**src/rtl/irq_pending_ctrl.sv**
```systemverilog
// Edge-triggered interrupt pending register with mask and a valid/ready offer FSM.
// Optional sticky overflow flags (port ovf) are built when IRQ_OVERFLOW_EN is defined.
module irq_pending_ctrl (
    input  logic       clk,
    input  logic       reset,
    input  logic [7:1] req,
    input  logic       mask_we,
    input  logic [7:1] mask_d,
    output logic [7:1] pend,
    input  logic [2:0] idx,
    output logic       irq_valid,
    output logic [2:0] irq_idx,
    input  logic       irq_ready,
    output logic       busy
`ifdef IRQ_OVERFLOW_EN
    ,
    output logic [7:1] ovf
`endif
);

    typedef enum logic [1:0] {
        IDLE  = 2'd0,
        OFFER = 2'd1,
        HOLD  = 2'd2
    } state_e;

    state_e     state_q, state_d;
    logic [7:1] req_q;
    logic [7:1] pending_q, pending_d;
    logic [7:1] mask_q;
    logic [2:0] irq_idx_q, irq_idx_d;
    logic [7:1] rise;
    logic [7:1] clr;

    assign rise = req & ~req_q;
    assign pend = pending_q & mask_q;

    // One-hot clear of the offered bit, only on the accepting cycle.
    always_comb begin
        clr = '0;
        for (int unsigned i = 1; i <= 7; i++) begin
            clr[i] = (state_q == OFFER) && irq_ready && (irq_idx_q == i[2:0]);
        end
    end

    // A coincident new rise re-sets the bit being cleared.
    assign pending_d = (pending_q & ~clr) | rise;

    always_comb begin
        state_d   = state_q;
        irq_idx_d = irq_idx_q;
        irq_valid = 1'b0;
        busy      = 1'b0;
        case (state_q)
            IDLE: begin
                if ((pend != '0) && (idx != 3'd0)) begin
                    irq_idx_d = idx;
                    state_d   = OFFER;
                end
            end
            OFFER: begin
                irq_valid = 1'b1;
                busy      = 1'b1;
                if (irq_ready) begin
                    state_d = HOLD;
                end
            end
            HOLD: begin
                busy    = 1'b1;
                state_d = IDLE;
            end
            default: begin
                state_d = IDLE;
            end
        endcase
    end

    assign irq_idx = irq_idx_q;

    // req_q tracks req even in reset so a level held through release is not seen as an edge.
    always_ff @(posedge clk) begin
        req_q <= req;
        if (reset) begin
            state_q   <= IDLE;
            pending_q <= '0;
            mask_q    <= '1;
            irq_idx_q <= '0;
        end else begin
            state_q   <= state_d;
            pending_q <= pending_d;
            irq_idx_q <= irq_idx_d;
            if (mask_we) begin
                mask_q <= mask_d;
            end
        end
    end

`ifdef IRQ_OVERFLOW_EN
    logic [7:1] ovf_q;

    always_ff @(posedge clk) begin
        if (reset) begin
            ovf_q <= '0;
        end else begin
            ovf_q <= ovf_q | (rise & pending_q & ~clr);
        end
    end

    assign ovf = ovf_q;
`endif

endmodule

```
**config.mk**
```make
export PLATFORM = ihp-sg13g2
export DESIGN_NAME = irq_pending_ctrl
export DESIGN_NICKNAME = d
export VERILOG_FILES = /design/src/rtl/irq_pending_ctrl.sv
export SDC_FILE = /design/constraint.sdc
export NUM_CORES = 1
export LEC_CHECK = 0
export BUFFER_PORTS_ARGS = -buffer_cell sg13g2_buf_2
export CAP_MARGIN = 20
export CORE_MARGIN = 20
export CORE_UTILIZATION = 47
export DETAILED_ROUTE_END_ITERATION = 16
export PLACE_DENSITY = 0.77
export REMOVE_ABC_BUFFERS = 1
export SYNTH_ARGS = -nofsm -noshare
export SYNTH_HDL_FRONTEND = slang
export SYNTH_SLANG_ARGS = --single-unit
```
**constraint.sdc**
```tcl
create_clock -name clk -period 0.8 [get_ports clk]
set_clock_uncertainty 0.05 [all_clocks]
set_input_delay 0.16 -clock clk [delete_from_list [all_inputs] [get_ports clk]]
set_output_delay 0.16 -clock clk [all_outputs]
set_load 0.005 [all_outputs]
```
==> impl_metrics.tcl <==
set metrics [dict create \
    status "complete, but fails checks" \
    failed_checks "setup timing" \
    route.metal4.wl_um 324 \
    drive_above_1_share 0.3084 \
    taps 0 \
    critical_path_class "reg -> out" \
    p_per_area_mw_per_mm2 872.9 \
    tns_ns -1.905 \
    antenna_cells 0 \
    path_buf_inv 3 \
    grt.overflow.total 0 \
    ys_warn_count 1 \
    io_pins 33 \
    layout.nets 235 \
    drv_cap 0 \
    pre_cts_slack_ns -0.08792 \
    slew_viol_final 0 \
    clk-insertion-delay-late_ns 0.21 \
    rr_worst_depth 6 \
    r2r_start "state_q[0]" \
    path_cells "buf_8, buf_2, xor2_1, buf_2" \
    port_buffers 32 \
    peakVddDrop_uv 10870 \
    worstHoldStart "reset" \
    setup_ws_ns -0.1531 \
    design.die.area_mm2 0.01130 \
    synthTopCellsByCount "dfrbpq_1 (26), o21ai_1 (13), a21oi_1 (11), nand2b_1 (10), or2_1 (9)" \
    antenna_found_initial 0 \
    critPathArrivalTime_ns 0.74 \
    cts_tree "done" \
    worstSetupEndpointType "output port" \
    finalPower_mw 2.694 \
    max_slew_margin 0.9382 \
    wl_metal3_mm 1.710 \
    cts.clk_slew.worst_paths_ns 0.08 \
    synth_seq_area_share 0.6169 \
    critPathMaxStageDelay_ns 0.22 \
    gr-usage-all-layers 0.06284 \
    rsz0062_at_grt "true" \
    syn_inst 105 \
    hold_violations 0 \
    period_share 1.191 \
    cts_max_level 2 \
    synth_area_leaders "dfrbpq_1 (62%), mux2_1 (6.2%), o21ai_1 (5.7%), a21oi_1 (4.8%), nand2b_1 (4.4%)" \
    reg2reg_to "irq_idx[1]" \
    grt_pass1_vias 1140 \
    yosysTopAreaCellShare 0.6169 \
    hold_slack_ns 0.09024 \
    cp.required_ns 0.59 \
    viasPerCell 5.192 \
    drtPass1Iterations 4 \
    drt_iter0_markers 128 \
    reg2reg_slack_ns -0.14 \
    hp-class "in -> reg" \
    setup_violations 20 \
    drc 0 \
    whs_path_depth 2 \
    wire_per_inst_um 23.21 \
    initial_utilization 0.5192 \
    yosysMostFrequentCell "dfrbpq_1" \
    final_area_mm2 0.003086 \
    worstMarginPinSlew_ns 0.1549 \
    grt_pass1_wl_mm 7.408 \
    dieHeight_um 106.3 \
    wl_metal2_mm 2.933 \
    hold_end "pending_q[6]" \
    synth_seq_cells 26 \
    row_count 16 \
    die_w_um 106.3 \
    netlist_area_mm2 0.002065 \
    via_count 1111 \
    cp_top_family "buffers and inverters" \
    cp_slowest_cell "dfrbpq_2" \
    synth_flop_cell "dfrbpq_1" \
    cts_buffers 5 \
    cts_root_buf "buf_2" \
    p_leak_nw 80.12 \
    routed_wl_mm 4.968 \
    max_freq_mhz 1049 \
    routabilityCongestion 0.4741 \
    synth_area_leader_cell "dfrbpq_1" \
    core_mm2 0.003977 \
    grt_max_degree 9 \
    cts_buffer_depth 2 \
    path_common_cell "buf_2" \
    cts_sinks 26 \
    drv_fanout 0 \
    ant_nets 0 \
    avgSynthCellArea_um2 19.66 \
    synth.distinct_cells 20 \
    crit_fanout 3 \
    fin_crit_ns 0.9531 \
    areaGrowthSynthToFinish_pct 49.47 \
    place_area_mm2 0.002703 \
    place_hpwl_mm 3.601 \
    cp-start-kind "flip-flop" \
]
-- kinds of logic (layout without fill, tap and decap cells) --
| family | count (synthesis) | after routing | synth area share |
|---|---|---|---|
| DFF | 26 | 26 | 0.6169 |
| xor gates and xnor gates | 1 | 1 | 0.007030 |
| muxes | 7 | 7 | 0.06151 |
| other | 1 | 26 | 0.003515 |
| and+or+nand+nor | 39 | 39 | 0.1766 |
| AOI/OAI and AO/OA | 27 | 27 | 0.1212 |
| buffers and inverters | 4 | 88 | 0.01318 |
-- state kept, by name, summed over array words and instances (netlist names) --
| signal | count |
|---|---|
| irq_idx | 3 |
| mask_q | 7 |
| pending_q | 7 |
| req_q | 7 |
| state_q | 2 |
-- per-stage QoR --
stage	std cells	utilization
global route	214	0.7760
floorplan	127	-
CTS	213	0.7651
global placement	181	0.6797
finish	214	0.7760
detailed placement	181	0.6797
-- worst register-to-register path: stages (launching register included) --
cell and delay (ns):
dfrbpq_2 0.22, buf_8 0.08, buf_1 0.07, nor2_2 0.13, o21ai_1 0.09, o21ai_1 0.12, a21oi_1 0.09
-- cell type report --
cell class                      instances  area [um^2]
Fill cell                             162        890.9
Multi-Input combinational cell         74        765.7
Clock inverter                          2        10.89
Tie cell                               26        188.7
Timing Repair Buffer                   80        780.2
Sequential cell                        26         1288
Inverter                                1        7.258
Clock buffer                            5        45.36
-- cells in the final DEF, fill, tap and decap left out, drive strengths merged, types with 3 or more instances in the layout --
| cell type | instances |
|---|---|
| a21oi | 11 |
| a22oi | 3 |
| and2 | 6 |
| buf | 78 |
| dfrbpq | 26 |
| dlygate4sd3 | 7 |
| inv | 3 |
| mux2 | 7 |
| nand2b | 10 |
| nand3 | 5 |
| o21ai | 13 |
| or2 | 9 |
| tiehi | 26 |
-- how the worst max path moves through the flow --
stage	start	end	cells past startpoint
after floorplan	state_q[0]	pending_q[4]	4
after global placement	state_q[0]	pending_q[3]	5
after detailed placement	mask_q[1]	irq_idx[1]	4
after CTS	state_q[0]	busy	4
after global routing	state_q[0]	irq_idx[1]	6
final	state_q[0]	busy	4
-- layer usage --
metal,track usage,part of all wire
Metal4,0.003954,0.065
Metal2,0.1867,0.59
Metal5,0,0
Metal3,0.07604,0.34
-- repair_timing --
| item | CTS | global route |
|---|---|---|
| gates resized for setup | 13 | 13 |
| setup endpoints to repair | 23 | 22 |
| hold endpoints to repair | 7 | 0 |
| hold buffers | 7 | 0 |
| setup buffers | 18 | 2 |
| pin swaps | 17 | 5 |
-- where the power goes --
group / switching, mW / internal (mW) / total, mW
registers: 0.0391 / 1.81 / 1.85
clock network: 0.274 / 0.134 / 0.407
logic: 0.191 / 0.249 / 0.440
No activity file was read; power rests on OpenSTA's default activity.
